File: config.mk
export PLATFORM = ihp-sg13g2
export DESIGN_NAME = cpu_master_alu
export DESIGN_NICKNAME = d
export VERILOG_FILES = /design/src/rtl/cpu_master_alu_pkg.sv /design/src/rtl/cpu_master_alu_cond.sv /design/src/rtl/cpu_master_alu.sv
export SDC_FILE = /design/constraint.sdc
export NUM_CORES = 1
export LEC_CHECK = 0
export ABC_AREA = 1
export BUFFER_PORTS_ARGS = -buffer_cell sg13g2_buf_1
export CAP_MARGIN = 20
export CORE_ASPECT_RATIO = 0.9
export CORE_UTILIZATION = 44
export CTS_BUF_LIST = sg13g2_buf_4
export DETAILED_ROUTE_END_ITERATION = 12
export GPL_ROUTABILITY_DRIVEN = 1
export GPL_TIMING_DRIVEN = 1
export PLACE_DENSITY = 0.69
export SLEW_MARGIN = 30
export SYNTH_ARGS = -nofsm -noshare
export SYNTH_HDL_FRONTEND = slang
export SYNTH_SLANG_ARGS = --single-unit
File: constraint.sdc
create_clock -name Clk -period 9 [get_ports Clk]
set_input_delay 0 -clock Clk [delete_from_list [all_inputs] [get_ports Clk]]
set_output_delay 0 -clock Clk [all_outputs]
set_load 0.02 [all_outputs]
File: src/rtl/cpu_master_alu_pkg.sv
// Shared definitions for the cpu_master_alu slice: opcode and condition-code
// encodings, flag bit positions, and a helper that packs {N,Z,C,V}.
// Optional feature macro used by this slice: CPU_MASTER_ALU_MUL_EN (enables MUL).
package cpu_master_alu_pkg;

  localparam int unsigned DATA_W   = 32;
  localparam int unsigned SHAMT_W  = 5;
  localparam int unsigned MOVIMM_W = 16;
  localparam int unsigned OP_W     = 4;
  localparam int unsigned COND_W   = 4;
  localparam int unsigned FLAG_W   = 4;

  // Flag bit positions inside the 4-bit flag vector
  localparam int unsigned FLAG_N = 3;
  localparam int unsigned FLAG_Z = 2;
  localparam int unsigned FLAG_C = 1;
  localparam int unsigned FLAG_V = 0;

  typedef enum logic [OP_W-1:0] {
    OP_ADD = 4'b0000,
    OP_SUB = 4'b0001,
    OP_MUL = 4'b0010,
    OP_ORR = 4'b0011,
    OP_AND = 4'b0100,
    OP_EOR = 4'b0101,
    OP_MOV = 4'b0110,
    OP_LSR = 4'b0111,
    OP_LSL = 4'b1000,
    OP_ROR = 4'b1001,
    OP_NOP = 4'b1010,
    OP_CMP = 4'b1011,
    OP_LDR = 4'b1100,
    OP_STR = 4'b1101,
    OP_MVN = 4'b1110,
    OP_BIC = 4'b1111
  } opcode_e;

  typedef enum logic [COND_W-1:0] {
    CC_EQ = 4'b0000,
    CC_NE = 4'b0001,
    CC_CS = 4'b0010,
    CC_CC = 4'b0011,
    CC_MI = 4'b0100,
    CC_PL = 4'b0101,
    CC_VS = 4'b0110,
    CC_VC = 4'b0111,
    CC_HI = 4'b1000,
    CC_LS = 4'b1001,
    CC_GE = 4'b1010,
    CC_LT = 4'b1011,
    CC_GT = 4'b1100,
    CC_LE = 4'b1101,
    CC_AL = 4'b1110,
    CC_NV = 4'b1111
  } cond_e;

  // Place individual flags at their defined bit positions
  function automatic logic [FLAG_W-1:0] pack_flags(input logic n, input logic z,
                                                   input logic c, input logic v);
    logic [FLAG_W-1:0] f;
    f         = '0;
    f[FLAG_N] = n;
    f[FLAG_Z] = z;
    f[FLAG_C] = c;
    f[FLAG_V] = v;
    return f;
  endfunction

endpackage

File: src/rtl/cpu_master_alu_cond.sv
// ARM-style condition evaluation.
// Ports: Cond (condition code), Flag ({N,Z,C,V}), pass (combinational: condition holds).
module cpu_master_alu_cond
  import cpu_master_alu_pkg::*;
(
  input  logic [COND_W-1:0] Cond,
  input  logic [FLAG_W-1:0] Flag,
  output logic              pass
);

  logic n, z, c, v;

  assign n = Flag[FLAG_N];
  assign z = Flag[FLAG_Z];
  assign c = Flag[FLAG_C];
  assign v = Flag[FLAG_V];

  // Decode condition against current flags
  always_comb begin
    pass = 1'b0;
    case (cond_e'(Cond))
      CC_EQ: pass = z;
      CC_NE: pass = !z;
      CC_CS: pass = c;
      CC_CC: pass = !c;
      CC_MI: pass = n;
      CC_PL: pass = !n;
      CC_VS: pass = v;
      CC_VC: pass = !v;
      CC_HI: pass = c && !z;
      CC_LS: pass = !c || z;
      CC_GE: pass = (n == v);
      CC_LT: pass = (n != v);
      CC_GT: pass = !z && (n == v);
      CC_LE: pass = z || (n != v);
      CC_AL: pass = 1'b1;
      CC_NV: pass = 1'b0;
    endcase
  end

endmodule

File: src/rtl/cpu_master_alu.sv
// Conditionally executed ALU with one-cycle registered latency.
// Ports: Clk, Reset (async active-low), Reg1/Reg2 (operands A/B),
//   IV_ShftRor (shift amount / LDR-STR offset), IV_Mov (MOV immediate),
//   OpCode, Cond, S (set flags), Flag (current {N,Z,C,V}),
//   Result, New_Flag, memory_enable (all registered).
// Macro CPU_MASTER_ALU_MUL_EN: includes the multiplier; otherwise opcode MUL acts as NOP.
module cpu_master_alu
  import cpu_master_alu_pkg::*;
(
  input  logic                       Clk,
  input  logic                       Reset,
  input  logic signed [DATA_W-1:0]   Reg1,
  input  logic signed [DATA_W-1:0]   Reg2,
  input  logic        [SHAMT_W-1:0]  IV_ShftRor,
  input  logic        [MOVIMM_W-1:0] IV_Mov,
  input  logic        [OP_W-1:0]     OpCode,
  input  logic        [COND_W-1:0]   Cond,
  input  logic                       S,
  input  logic        [FLAG_W-1:0]   Flag,
  output logic signed [DATA_W-1:0]   Result,
  output logic        [FLAG_W-1:0]   New_Flag,
  output logic                       memory_enable
);

  logic              cond_pass;
  logic [DATA_W:0]   sum;
  logic [DATA_W:0]   diff;
  logic              add_v;
  logic              sub_v;
  logic [DATA_W-1:0] eff_addr;
  logic [DATA_W:0]   lsl_w;
  logic [DATA_W:0]   lsr_w;
  logic [DATA_W-1:0] ror_res;
  logic              shamt_nz;

  logic [DATA_W-1:0] res_d;
  logic [FLAG_W-1:0] flag_d;
  logic              mem_d;
  logic [DATA_W-1:0] flag_src;
  logic              set_flags;
  logic              c_new;
  logic              v_new;

  cpu_master_alu_cond u_cond (
    .Cond (Cond),
    .Flag (Flag),
    .pass (cond_pass)
  );

  // Arithmetic with an extra bit to capture carry / borrow
  assign sum   = {1'b0, Reg1} + {1'b0, Reg2};
  assign diff  = {1'b0, Reg1} - {1'b0, Reg2};
  assign add_v = (Reg1[DATA_W-1] == Reg2[DATA_W-1]) && (sum[DATA_W-1] != Reg1[DATA_W-1]);
  assign sub_v = (Reg1[DATA_W-1] != Reg2[DATA_W-1]) && (diff[DATA_W-1] != Reg1[DATA_W-1]);

  assign eff_addr = Reg1 + DATA_W'(IV_ShftRor);

  // Extra bit catches the last bit shifted out (top bit for LSL, bit 0 for LSR)
  assign lsl_w    = {1'b0, Reg1} << IV_ShftRor;
  assign lsr_w    = {Reg1, 1'b0} >> IV_ShftRor;
  assign ror_res  = DATA_W'({Reg1, Reg1} >> IV_ShftRor);
  assign shamt_nz = (IV_ShftRor != '0);

`ifdef CPU_MASTER_ALU_MUL_EN
  logic [DATA_W-1:0] mul_lo;
  assign mul_lo = DATA_W'(Reg1 * Reg2);
`endif

  // Next-state result, flags and memory strobe
  always_comb begin
    res_d     = '0;
    flag_d    = Flag;
    mem_d     = 1'b0;
    flag_src  = '0;
    set_flags = 1'b0;
    c_new     = Flag[FLAG_C];
    v_new     = Flag[FLAG_V];

    if (cond_pass) begin
      case (opcode_e'(OpCode))
        OP_ADD: begin
          res_d     = sum[DATA_W-1:0];
          flag_src  = res_d;
          set_flags = S;
          c_new     = sum[DATA_W];
          v_new     = add_v;
        end
        OP_SUB: begin
          res_d     = diff[DATA_W-1:0];
          flag_src  = res_d;
          set_flags = S;
          c_new     = !diff[DATA_W];
          v_new     = sub_v;
        end
`ifdef CPU_MASTER_ALU_MUL_EN
        OP_MUL: begin
          res_d     = mul_lo;
          flag_src  = res_d;
          set_flags = S;
        end
        OP_NOP: ;
`else
        OP_MUL, OP_NOP: ;
`endif
        OP_ORR: begin
          res_d     = Reg1 | Reg2;
          flag_src  = res_d;
          set_flags = S;
        end
        OP_AND: begin
          res_d     = Reg1 & Reg2;
          flag_src  = res_d;
          set_flags = S;
        end
        OP_EOR: begin
          res_d     = Reg1 ^ Reg2;
          flag_src  = res_d;
          set_flags = S;
        end
        OP_MOV: begin
          res_d     = DATA_W'(IV_Mov);
          flag_src  = res_d;
          set_flags = S;
        end
        OP_LSR: begin
          res_d     = lsr_w[DATA_W:1];
          flag_src  = res_d;
          set_flags = S;
          if (shamt_nz) c_new = lsr_w[0];
        end
        OP_LSL: begin
          res_d     = lsl_w[DATA_W-1:0];
          flag_src  = res_d;
          set_flags = S;
          if (shamt_nz) c_new = lsl_w[DATA_W];
        end
        OP_ROR: begin
          res_d     = ror_res;
          flag_src  = res_d;
          set_flags = S;
          if (shamt_nz) c_new = ror_res[DATA_W-1];
        end
        OP_CMP: begin
          // Flags always come from A-B; the difference itself is not written
          flag_src  = diff[DATA_W-1:0];
          set_flags = 1'b1;
          c_new     = !diff[DATA_W];
          v_new     = sub_v;
        end
        OP_LDR, OP_STR: begin
          res_d = eff_addr;
          mem_d = 1'b1;
        end
        OP_MVN: begin
          res_d     = ~Reg2;
          flag_src  = res_d;
          set_flags = S;
        end
        OP_BIC: begin
          res_d     = Reg1 & ~Reg2;
          flag_src  = res_d;
          set_flags = S;
        end
      endcase

      if (set_flags) begin
        flag_d = pack_flags(flag_src[DATA_W-1], (flag_src == '0), c_new, v_new);
      end
    end
  end

  // Output registers
  always_ff @(posedge Clk or negedge Reset) begin
    if (!Reset) begin
      Result        <= '0;
      New_Flag      <= '0;
      memory_enable <= 1'b0;
    end else begin
      Result        <= res_d;
      New_Flag      <= flag_d;
      memory_enable <= mem_d;
    end
  end

endmodule

Word level (Yosys, flattened, before mapping)
Cells that the tools add are included.

Register bits: 37. Input port bits: 100. Logic and storage cells: 82.

$add $sub $neg: 3. Equal/unequal tests: 34. Shifts and indexed selects: 3. Muxes and demuxes: 16. Bitwise operators: 5. Reduce and logical (&&, ||, !) cells: 18.

Operator list (number): 32-bit case mux with 12 select lines (1); 32-bit case mux with 11 select lines (1); 32-bit AND (2); 32-bit 2-to-1 mux (2); 64-bit by 5-bit >> shifter with 32-bit output (1); 4-bit == test (second input constant) (15); 32-bit by 32-bit adder with 33-bit output (1); 32-bit by 5-bit left shift with 33-bit output (1); 33-bit by 5-bit >> shifter with 33-bit output (1); 32-bit by 32-bit subtractor with 33-bit output (1); 32-bit by 5-bit adder with 32-bit output (1); 4-bit by 3-bit == test with 1-bit output (second input constant) (8); 32-bit logical NOT (1); 32-bit inverter (1); 32-bit bitwise OR (1); 32-bit XOR (1); 1-bit case mux with 16 select lines (1); 4-bit by 2-bit == test with 1-bit output (second input constant) (3); 11-bit OR reduction (1); 4-bit by 1-bit == test with 1-bit output (second input constant) (2); 4-bit logical NOT (2); 4-bit 2-to-1 mux (2); 1-bit 2-to-1 mux (6); 1-bit logical NOT (5); 8 further kinds (18).

Longest topological paths before layout
Gate-level depths: netlist of the first run.

Word-level depth: 7. Gate-level depth with buffers: 53. Depth with buffers taken out: 52.

Cells and area by module
From an unflattened synthesis of the first run, not the netlist that was laid out.

Cells, all modules: 2160. Area total of the unflattened synthesis: 19777.6 um2.

Modules (own cells, without submodules): cpu_master_alu (times used 1, cells an instance 2121, area an instance 19412.9 um2, seq. area each 1812.6 um2); cpu_master_alu_cond (times used 1, cells an instance 39, area an instance 364.7 um2, seq. area each 0.0 um2).

Worst setup path before layout of the first run
No wires, ideal clock.

Path type: input -> register. Start: in Reg1[1]. End: reg Result[31]. Arrival time: 2721 ps. Path slack: 6157 ps. Cell stages on the path: 44. Cells stage by stage: buf_16 xor2_1 and2_2 a21oi_2 nor2_2 a21oi_2 nor2_2 a21oi_2 a21oi_2 inv_2 nor2_2 inv_2 nor2_2 inv_2 nor2_2 inv_2 nor2_2 inv_2 [... 8 more ...] nor2_2 nand4_1 nor2_2 nand2_2 nor2_2 inv_2 nor3_2 nand2_2 nor2_2 nand2_2 nor2_2 nand2_2 nor2_2 nand2_2 nor2_2 o21ai_1 a21o_1 a21oi_2.

Word-level cells in the longest chain between the ends: 3. Elaborated cells on any way between the ends: 8.

RTL lines: start, declared (line cpu_master_alu.sv:12) `input logic signed [DATA_W-1:0] Reg1,`; 32-bit by 5-bit adder with 32-bit output (tied with other cells) (line cpu_master_alu.sv:56) `assign eff_addr = Reg1 + DATA_W'(IV_ShftRor);`; 32-bit case mux with 12 select lines (*) (line cpu_master_alu.sv:80) `case (opcode_e'(OpCode))`; 32-bit 2-to-1 mux (*) (line cpu_master_alu.sv:79) `if (cond_pass) begin`; net res_d[31] (line cpu_master_alu.sv:36) `logic [DATA_W-1:0] res_d;`; end signal, assigned (line cpu_master_alu.sv:179) `Result <= res_d;`; end, declared (line cpu_master_alu.sv:20) `output logic signed [DATA_W-1:0] Result,`.

The timed path passes the listed nets; every way through them passes the cells marked *.

Final worst setup path of the first run
Start: in IV_ShftRor[1]. End: reg New_Flag[2].

Word-level cells in the longest chain between the ends: 6. Elaborated cells on any way between the ends: 8.

RTL lines: start, declared (line cpu_master_alu.sv:14) `input logic [SHAMT_W-1:0] IV_ShftRor,`; 33-bit by 5-bit >> shifter with 33-bit output (tied with other cells) (line cpu_master_alu.sv:60) `assign lsr_w = {Reg1, 1'b0} >> IV_ShftRor;`; 32-bit case mux with 11 select lines (*) (line cpu_master_alu.sv:80); 32-bit 2-to-1 mux (*) (line cpu_master_alu.sv:79); 32-bit logical NOT (*) (line cpu_master_alu.sv:167) `flag_d = pack_flags(flag_src[DATA_W-1], (flag_src == '0), c_new, v_new);`; 4-bit 2-to-1 mux (*) (line cpu_master_alu.sv:166) `if (set_flags) begin`; 4-bit 2-to-1 mux (*) (line cpu_master_alu.sv:79); net flag_d[2] (line cpu_master_alu.sv:37) `logic [FLAG_W-1:0] flag_d;`; end signal, assigned (line cpu_master_alu.sv:180) `New_Flag <= flag_d;`; end, declared (line cpu_master_alu.sv:21) `output logic [FLAG_W-1:0] New_Flag,`.

The timed path passes the listed nets; every way through them passes the cells marked *. The select of a mux whose other input is x is not followed.

==> results.json, run 1 <==
{
  "cap_violations": 0,
  "io-pin-count": 137,
  "drv_fanout": 0,
  "cts.clk_slew.worst_paths_ns": 0.04,
  "max_freq_mhz": 244,
  "p_per_area_mw_per_mm2": 35.6,
  "drive_above_1_share_pct": 5.67,
  "antenna_found_initial": 0,
  "first_global_vias": 13900,
  "startpoint_type": "input pin",
  "metal2Wirelength_mm": 25.4,
  "postSynthCellCount": 2098,
  "die_width_um": 256,
  "crit_buf_inv": 7,
  "outcome": "finished clean",
  "fin_ws_ns": 4.91,
  "hp-class": "in -> reg",
  "fin_tns_setup_ns": 0,
  "ant_nets": 0,
  "areaGrowthSynthToFinish_pct": 3.28,
  "core_area_mm2": 0.0434,
  "grtUsagemetal3_pct": 25.4,
  "grt_start_max_net_pins": 9,
  "ys.flop_type": "dfrbpq_1",
  "endpoint_kind": "flop",
  "cpPeakStageDelay_ns": 0.40,
  "overflow": 0,
  "synth_area_mm2": 0.0194,
  "globalRoutemetal4Util_pct": 1.83,
  "initial_core_util_pct": 44.7,
  "drtIter0Drc": 1672,
  "max_slew_margin_pct": 77.6,
  "cts.sinks": 37,
  "synthDistinctLibCells": 39,
  "metal2_usage_pct": 30.4,
  "grt_util_all_layers_pct": 14.3,
  "slew_viol_final": 0,
  "hold_viol_final": 0,
  "wl_metal3_mm": 32.7,
  "cts_max_level": 3,
  "setup_viol": 0,
  "cts_tree": "built",
  "yosysSeqAreaShare_pct": 9.34,
  "drc": 0,
  "dieHeight_um": 234,
  "drt-total-wl_mm": 67.4,
  "fin_nets": 2320,
  "critPathTopFamily": "simple AND/OR/NAND/NOR gates",
  "dr_wl_metal4_mm": 8.43,
  "viasPerCell": 6.86,
  "routabilityCongestion": 0.740,
  "numCtsBuffers": 9,
  "arrival_ns": 4.21,
  "finalCriticalPeriod_ns": 4.09,
  "worst_ir_drop_vdd_mv": 1.76,
  "portBuffers": 136,
  "worstSetupPathType": "in -> reg",
  "post-route-period-util_pct": 45.5,
  "routedWlPerCell_um": 30.4,
  "cp_slowest_cell": "nor4_1",
  "avgSynthCellArea_um2": 9.25,
  "grt_busiest_layer": "Metal2",
  "dieArea_mm2": 0.0600,
  "cp.required_ns": 9.12,
  "synth_nets": 2198,
  "diodes": 0,
  "nWellTaps": 0,
  "post-place-ws_ns": 4.87,
  "dr_total_vias": 15200,
  "cp_common_cell": "nand2_1",
  "cts_max_path_buffers": 2,
  "cp_max_fo": 8,
  "grt_pass1_wl_mm": 98.7,
  "cts_root_buffer": "buf_4",
  "ys_ff_latch": 37,
  "dpl.hpwl_mm": 58.7,
  "worst_pin_slew_ns": 0.563,
  "p_leak_nw": 1490,
  "num_rows": 52,
  "rsz0062_at_grt": "false",
  "dr.pass1.iters": 5,
  "yosys_warnings": 1
}
==> power by group <==
group,switching [mW],internal [mW],total [mW]
Sequential,0.00204,0.245,0.247
Combinational,0.266,0.117,0.384
Clock,0.0444,0.0377,0.0834
Total,0.313,0.400,0.714
==> cell type report <==
| type | instances | area [um^2] |
|---|---|---|
| Clock buffer | 9 | 131 |
| Clock inverter | 3 | 16.3 |
| Fill cell | 2974 | 23400 |
| Inverter | 266 | 1510 |
| Multi-Input combinational cell | 1638 | 14600 |
| Sequential cell | 37 | 1810 |
| Timing Repair Buffer | 268 | 1970 |
==> through the flow <==
stage	instance area, um^2	util, %	std cells	hold WS, ns	total power, mW
floorplan	19400	-	2098	0.0970	0.511
global placement	19800	45.7	2206	0.202	0.611
detailed placement	19800	45.7	2206	0.195	0.617
CTS	20000	46.2	2221	0.00155	0.700
global route	20000	46.2	2221	0.00839	0.749
finish	20000	46.2	2221	0.0192	0.714
==> sequential cells by signal, indices dropped and copies added, names as in the netlist <==
register       flops
Result            32
memory_enable      1
New_Flag           4
==> cell families (layout without fill, tap and decap cells) <==
kind of cell           after synthesis  in the layout  share of synthesized area (%)
multiplexers                        14             14                           1.31
buffers and inverters              423            546                           15.4
AO/OA/AOI/OAI                      489            489                           24.2
flip-flops                          37             37                           9.34
AND/OR/NAND/NOR                   1093           1093                           46.6
XOR/XNOR                            42             42                           3.14
==> per-layer routing <==
metal | vias up | share of wire [%]
Metal1 | 7038 | -
Metal2 | 6855 | 38
Metal3 | 1236 | 49
Metal4 | 105 | 13
Metal5 | - | 1.3
==> final timing paths <==
| path | start | depth (start not counted) | end |
|---|---|---|---|
| worst max-delay path | IV_ShftRor[1] | 37 | New_Flag[2] |
| min in group asynchronous | Reset | 1 | Result[17] |
| worst min-delay path | Flag[3] | 3 | New_Flag[3] |
| max in group asynchronous | Reset | 3 | Result[29] |
==> repair_timing <==
item / 4_1_cts / 5_1_grt
gates resized for setup: 0 / 0
endpoints found under the hold margin: 3 / 0
hold buffers: 3 / 0
setup buffers: 0 / 0
==> synthesized netlist by cell type, types with 34 or more instances <==
library cell,n,area (um^2)
nor3_1,41,372
inv_1,238,1300
nor2_1,274,1990
nand3_1,103,934
nand2_1,419,3040
xnor2_1,37,537
a21oi_1,209,1900
nand2b_1,73,662
dfrbpq_1,37,1810
nand2_2,42,457
o21ai_1,208,1890
buf_1,101,733
buf_2,34,308
==> placed cells by master (no fill, tap or decap), types with 5 or more instances in the layout <==
cell type  count
xor2_1         5
a221oi_1      20
nand2_2       42
inv_1        241
a21o_1        11
nand3_1      103
o21ai_1      208
nand4_1       23
buf_4          9
a21oi_1      209
nor2b_1       13
nand2b_1      73
inv_2         24
nand3b_1      11
and2_1        15
and3_1        10
xnor2_1       37
mux2_1        14
nand2b_2       8
nor2_2        25
nor2_1       274
buf_1        265
nor3_1        41
a21oi_2        9
dfrbpq_1      37
a22oi_1       32
nor4_1        26
nand2_1      419
Power figures use the tool's default switching activity.
==> run 2, diff against run 1 <==
- PLACE_DENSITY: 0.69 -> 0.72
- clock period: 9 -> 3.35 ns (I/O delays scaled with it)
==> run 2 against run 1 <==
  * The run now ends with setup timing unresolved
  * Cell count rose by 22%
  * Clock power rose to 2.6 times the previous value
  * First-iteration DRC count rose by 26%
  * Largest cell class unchanged
  * Largest power group unchanged
==> results.json, run 2 (synthesis gave the netlist of run 1 again) <==
{
  "outcome": "finished with violations",
  "violations": "setup timing",
  "dpl.hpwl_mm": 63.7,
  "p_per_area_mw_per_mm2": 88.2,
  "final_common_cell": "buf_1",
  "worstSetupPathType": "in -> reg",
  "switchingPower_uw": 938,
  "comb_power_share_pct": 59.1,
  "areaGrowthSynthToFinish_pct": 26.9,
  "nWellTaps": 0,
  "wl_metal3_mm": 34.0,
  "rsz0062_at_grt": "true",
  "max_slew_margin_pct": 86.5,
  "highest_layer": "Metal5",
  "cp_max_fo": 3,
  "antenna_found_initial": 0,
  "drt-total-wl_mm": 76.9,
  "portBuffers": 136,
  "drv_fanout": 0,
  "p_sw_share_pct": 43.2,
  "nFillCells": 2648,
  "die_width_um": 256,
  "cts.clk_slew.worst_paths_ns": 0.05,
  "viasPerCell": 6.56,
  "p_leak_nw": 1290,
  "dr_total_vias": 17800,
  "arrival_ns": 3.78,
  "hold_viol_final": 0,
  "fin_nets": 2819,
  "crit_buf_inv": 43,
  "routedWlPerCell_um": 28.3,
  "cts_tree": "built",
  "cpPeakStageDelay_ns": 0.16,
  "cts.sinks": 37,
  "slew_viol_final": 0,
  "regArea_mm2": 0.00181,
  "top_register": "Result",
  "metal2Wirelength_mm": 28.1,
  "dieHeight_um": 234,
  "first_global_vias": 15400,
  "routabilityCongestion": 0.732,
  "grt_start_max_net_pins": 9,
  "worst_pin_slew_ns": 0.339,
  "core_area_mm2": 0.0434,
  "dieArea_mm2": 0.0600,
  "cp_common_cell": "buf_1",
  "fin_ws_ns": -0.315,
  "setup_viol": 6,
  "grt_util_all_layers_pct": 15.4,
  "cts_max_path_buffers": 2,
  "post-route-period-util_pct": 109,
  "cts_root_buffer": "buf_4",
  "top_regs": "Result: 32 flops, New_Flag: 4 flops, memory_enable: 1 flops",
  "p_int_mw": 1.23,
  "startpoint_type": "input pin",
  "endpoint_kind": "flop",
  "power_frac_clock_pct": 10.2,
  "cp_slowest_cell": "o21ai_1",
  "grt_pass1_wl_mm": 107,
  "num_rows": 52,
  "ant_nets": 0,
  "worst_ir_drop_vdd_mv": 2.32,
  "dr_wl_metal4_mm": 13.0,
  "drtIter0Drc": 2107,
  "max_freq_mhz": 273,
  "largest_reg_flops": 32,
  "cp.required_ns": 3.47,
  "numCtsBuffers": 9,
  "overflow": 0,
  "cts_max_level": 3,
  "dp.cells": 2582,
  "multi_input_area_mm2": 0.0148,
  "diodes": 0,
  "post-place-ws_ns": -0.332,
  "drc": 0,
  "seqPwrFrac_pct": 30.7,
  "finalCriticalPeriod_ns": 3.66,
  "io-pin-count": 137,
  "dr.pass1.iters": 8,
  "final_cell_count_no_fill": 2720,
  "drive_above_1_share_pct": 10.1,
  "cap_violations": 0,
  "final_cell_mix": "buf_1 (655), nand2_1 (408), nor2_1 (270)",
  "critPathTopFamily": "buffers and inverters",
  "initial_core_util_pct": 44.7,
  "hp-class": "in -> async"
}
[run 2: changes by cell type in the layout (fill, tap and decap cells not counted), moves of 7 or more]
cell / previous run / this run
buf_1: 265 / 655
buf_2: 0 / 66
buf_4: 9 / 28
buf_8: 0 / 20
nand2_1: 419 / 408
nand2_2: 42 / 53
nor3_1: 41 / 34
nor3_2: 2 / 9
nor4_1: 26 / 16
nor4_2: 1 / 11
[run 2: layout make-up]
class	instances	area share, %
Clock buffer	9	0.531
Clock inverter	3	0.0663
Inverter	266	6.16
Multi-Input combinational cell	1638	60.3
Sequential cell	37	7.36
Timing Repair Buffer	767	25.6
[run 2: routing by layer]
layer	vias to the layer above	GRT usage, %
Metal1	8054	-
Metal3	1839	26.0
Metal4	212	2.64
Metal2	7741	33.5
Metal5	-	0.469
[run 2: timing repair]
action	in CTS	in global routing
setup endpoints to repair	4	10
endpoints found under the hold margin	4	0
hold buffers	4	0
pin swaps	1	43
gates resized for setup	4	61
setup buffers	1	128
[run 2: per-stage QoR]
step | area (um^2) | power [mW] | hold slack [ns] | utilization, % | TNS (ns)
floorplan | 19400 | 1.37 | 0.0970 | - | 0
detailed placement | 23100 | 1.81 | 0.191 | 53.2 | -1.68
global route | 24600 | 2.28 | 0.0341 | 56.7 | -2.13
finish | 24600 | 2.17 | 0.0527 | 56.7 | -0.749
global placement | 23100 | 1.78 | 0.196 | 53.2 | -0.227
CTS | 23400 | 2.04 | 0.0479 | 53.8 | 0
[run 2: power groups by stage]
stage               registers (mW)  clock network (mW)  logic (mW)
floorplan                    0.703                   0       0.670
global placement             0.673                   0        1.11
detailed placement           0.673                   0        1.14
CTS                          0.666               0.226        1.15
global route                 0.667               0.249        1.37
finish                       0.665               0.221        1.28
[run 2: final timing paths]
check / startpoint / to / slack, ns / cells after the start
worst max-delay path: IV_ShftRor[1] / Result[1] / -0.31 / 48
min in group Clk: IV_Mov[0] / Result[0] / 0.21 / 6
max in group asynchronous: Reset / Result[5] / 2.74 / 3
worst min-delay path: Reset / Result[23] / 0.05 / 1
==> run 3, diff against run 2 <==
- REMOVE_ABC_BUFFERS: default -> 1
==> run 3 against run 2 <==
  * The flow still finishes with violations (setup timing)
  * Combinational power increased by 5%
  * Flip-flop and latch count unchanged
  * Sequential share of layout area decreased by 0.36 points
  * Critical endpoint is now New_Flag[2]
==> results.json, run 3 (synthesis gave the netlist of run 1 again) <==
{
  "dr_total_vias": 18100,
  "max_freq_mhz": 290,
  "hp-start": "IV_Mov[0]",
  "antenna_found_initial": 0,
  "setup_viol": 1,
  "cts.clk_slew.worst_paths_ns": 0.05,
  "drt-total-wl_mm": 77.9,
  "p_sw_share_pct": 43.4,
  "comb_power_share_pct": 59.4,
  "grt_start_max_net_pins": 9,
  "fin_ws_ns": -0.0935,
  "drv_fanout": 0,
  "worstSetupPathType": "in -> reg",
  "post-route-period-util_pct": 103,
  "final_cell_count_no_fill": 2837,
  "slew_viol_final": 0,
  "fin_tns_setup_ns": -0.0935,
  "cp_slowest_cell": "nand3b_1",
  "worst_pin_slew_ns": 0.731,
  "io-pin-count": 137,
  "nWellTaps": 0,
  "hold_viol_final": 0,
  "initial_core_util_pct": 44.7,
  "dieHeight_um": 234,
  "routabilityCongestion": 0.723,
  "p_int_mw": 1.27,
  "ant_nets": 0,
  "hold_ws_ns": 0.159,
  "areaGrowthSynthToFinish_pct": 33.4,
  "final_cell_mix": "buf_1 (747), nand2_1 (404), nor2_1 (267)",
  "overflow": 0,
  "worst_ir_drop_vdd_mv": 2.04,
  "arrival_ns": 3.59,
  "p_leak_nw": 1230,
  "endpoint_kind": "flop",
  "hp-class": "in -> reg",
  "cp_common_cell": "nand2_1",
  "num_rows": 52,
  "largest_reg_flops": 32,
  "cap_violations": 0,
  "max_slew_margin_pct": 70.9,
  "die_width_um": 256,
  "drtIter0Drc": 2273,
  "dp.cells": 2762,
  "switchingPower_uw": 978,
  "cts_tree": "built",
  "cts_root_buffer": "buf_4",
  "startpoint_type": "input pin",
  "grt_pass1_wl_mm": 114,
  "viasPerCell": 6.37,
  "first_global_vias": 16400,
  "dr.pass1.iters": 5,
  "portBuffers": 136,
  "numCtsBuffers": 9,
  "routedWlPerCell_um": 27.5,
  "grt_util_all_layers_pct": 16.6,
  "power_frac_clock_pct": 11.1,
  "cpPeakStageDelay_ns": 0.19,
  "cts_max_path_buffers": 2,
  "final_common_cell": "buf_1",
  "power_mw": 2.25,
  "top_register": "Result",
  "post-place-ws_ns": -0.503,
  "seqPwrFrac_pct": 29.5,
  "cp_max_fo": 7,
  "dieArea_mm2": 0.0600,
  "diodes": 0,
  "finalCriticalPeriod_ns": 3.44,
  "cts.sinks": 37,
  "cp.required_ns": 3.49,
  "outcome": "finished with violations",
  "drc": 0,
  "whs_endpoint": "Result[0]",
  "dpl.hpwl_mm": 66.2,
  "top_regs": "Result: 32 flops, New_Flag: 4 flops, memory_enable: 1 flops",
  "p_per_area_mw_per_mm2": 87.1,
  "rsz0062_at_grt": "true",
  "nFillCells": 2564,
  "drive_above_1_share_pct": 11.1,
  "violations": "setup timing",
  "fin_nets": 2936,
  "cts_max_level": 3,
  "hold_depth": 6,
  "core_area_mm2": 0.0434
}
==> run 3: worst max-delay path by stage <==
| stage | startpoint | cells past startpoint | endpoint |
|---|---|---|---|
| floorplan | IV_ShftRor[1] | 33 | New_Flag[2] |
| global placement | IV_ShftRor[0] | 39 | New_Flag[2] |
| detailed placement | IV_ShftRor[0] | 38 | New_Flag[2] |
| CTS | IV_ShftRor[0] | 41 | New_Flag[2] |
| global route | IV_ShftRor[0] | 39 | New_Flag[2] |
| finish | IV_ShftRor[0] | 38 | New_Flag[2] |
==> run 3: area by class of cell <==
type                       count  area (um^2)  share of cell area, %
timing repair buffer         884         7490                   28.9
sequential                    37         1810                   7.01
inverter                     266         1520                   5.86
clock buffer                   9          131                  0.505
multi-input combinational   1638        14900                   57.6
clock inverter                 3         16.3                 0.0631
==> run 3: worst max-delay path, delay by kind of cell <==
kind	cells	cell delay, ns
simple gates	26	2.41
compound gates	6	0.65
buf+inv	6	0.53
==> run 3: repair_timing <==
| action | CTS | global route |
|---|---|---|
| resized for setup | 25 | 54 |
| setup buffers | 41 | 26 |
| setup endpoints to repair | 1 | 10 |
| pin swaps | 19 | 31 |
| hold buffers | 5 | 0 |
| hold endpoints to repair | 5 | 0 |
==> run 3: metrics by stage <==
stage | instance area [um^2] | utilization, %
2_1_floorplan | 17900 | -
3_3_place_gp | 24700 | 56.9
3_5_place_dp | 24700 | 56.9
4_1_cts | 25400 | 58.6
5_1_grt | 25900 | 59.6
6_report | 25900 | 59.6
==> run 3: per-layer routing <==
| metal | GRT usage [%] | wire (um) |
|---|---|---|
| Metal2 | 35.2 | 28700 |
| Metal3 | 27.0 | 33600 |
| Metal4 | 4.60 | 13100 |
| Metal5 | 0.885 | 2460 |
==> run 3: power groups by stage <==
stage	clock, mW	sequential (mW)	combinational (mW)
final	0.250	0.664	1.34
after global routing	0.273	0.667	1.43
after CTS	0.252	0.665	1.25
after detailed placement	0	0.673	1.21
after global placement	0	0.673	1.18
after floorplan	0	0.703	0.581
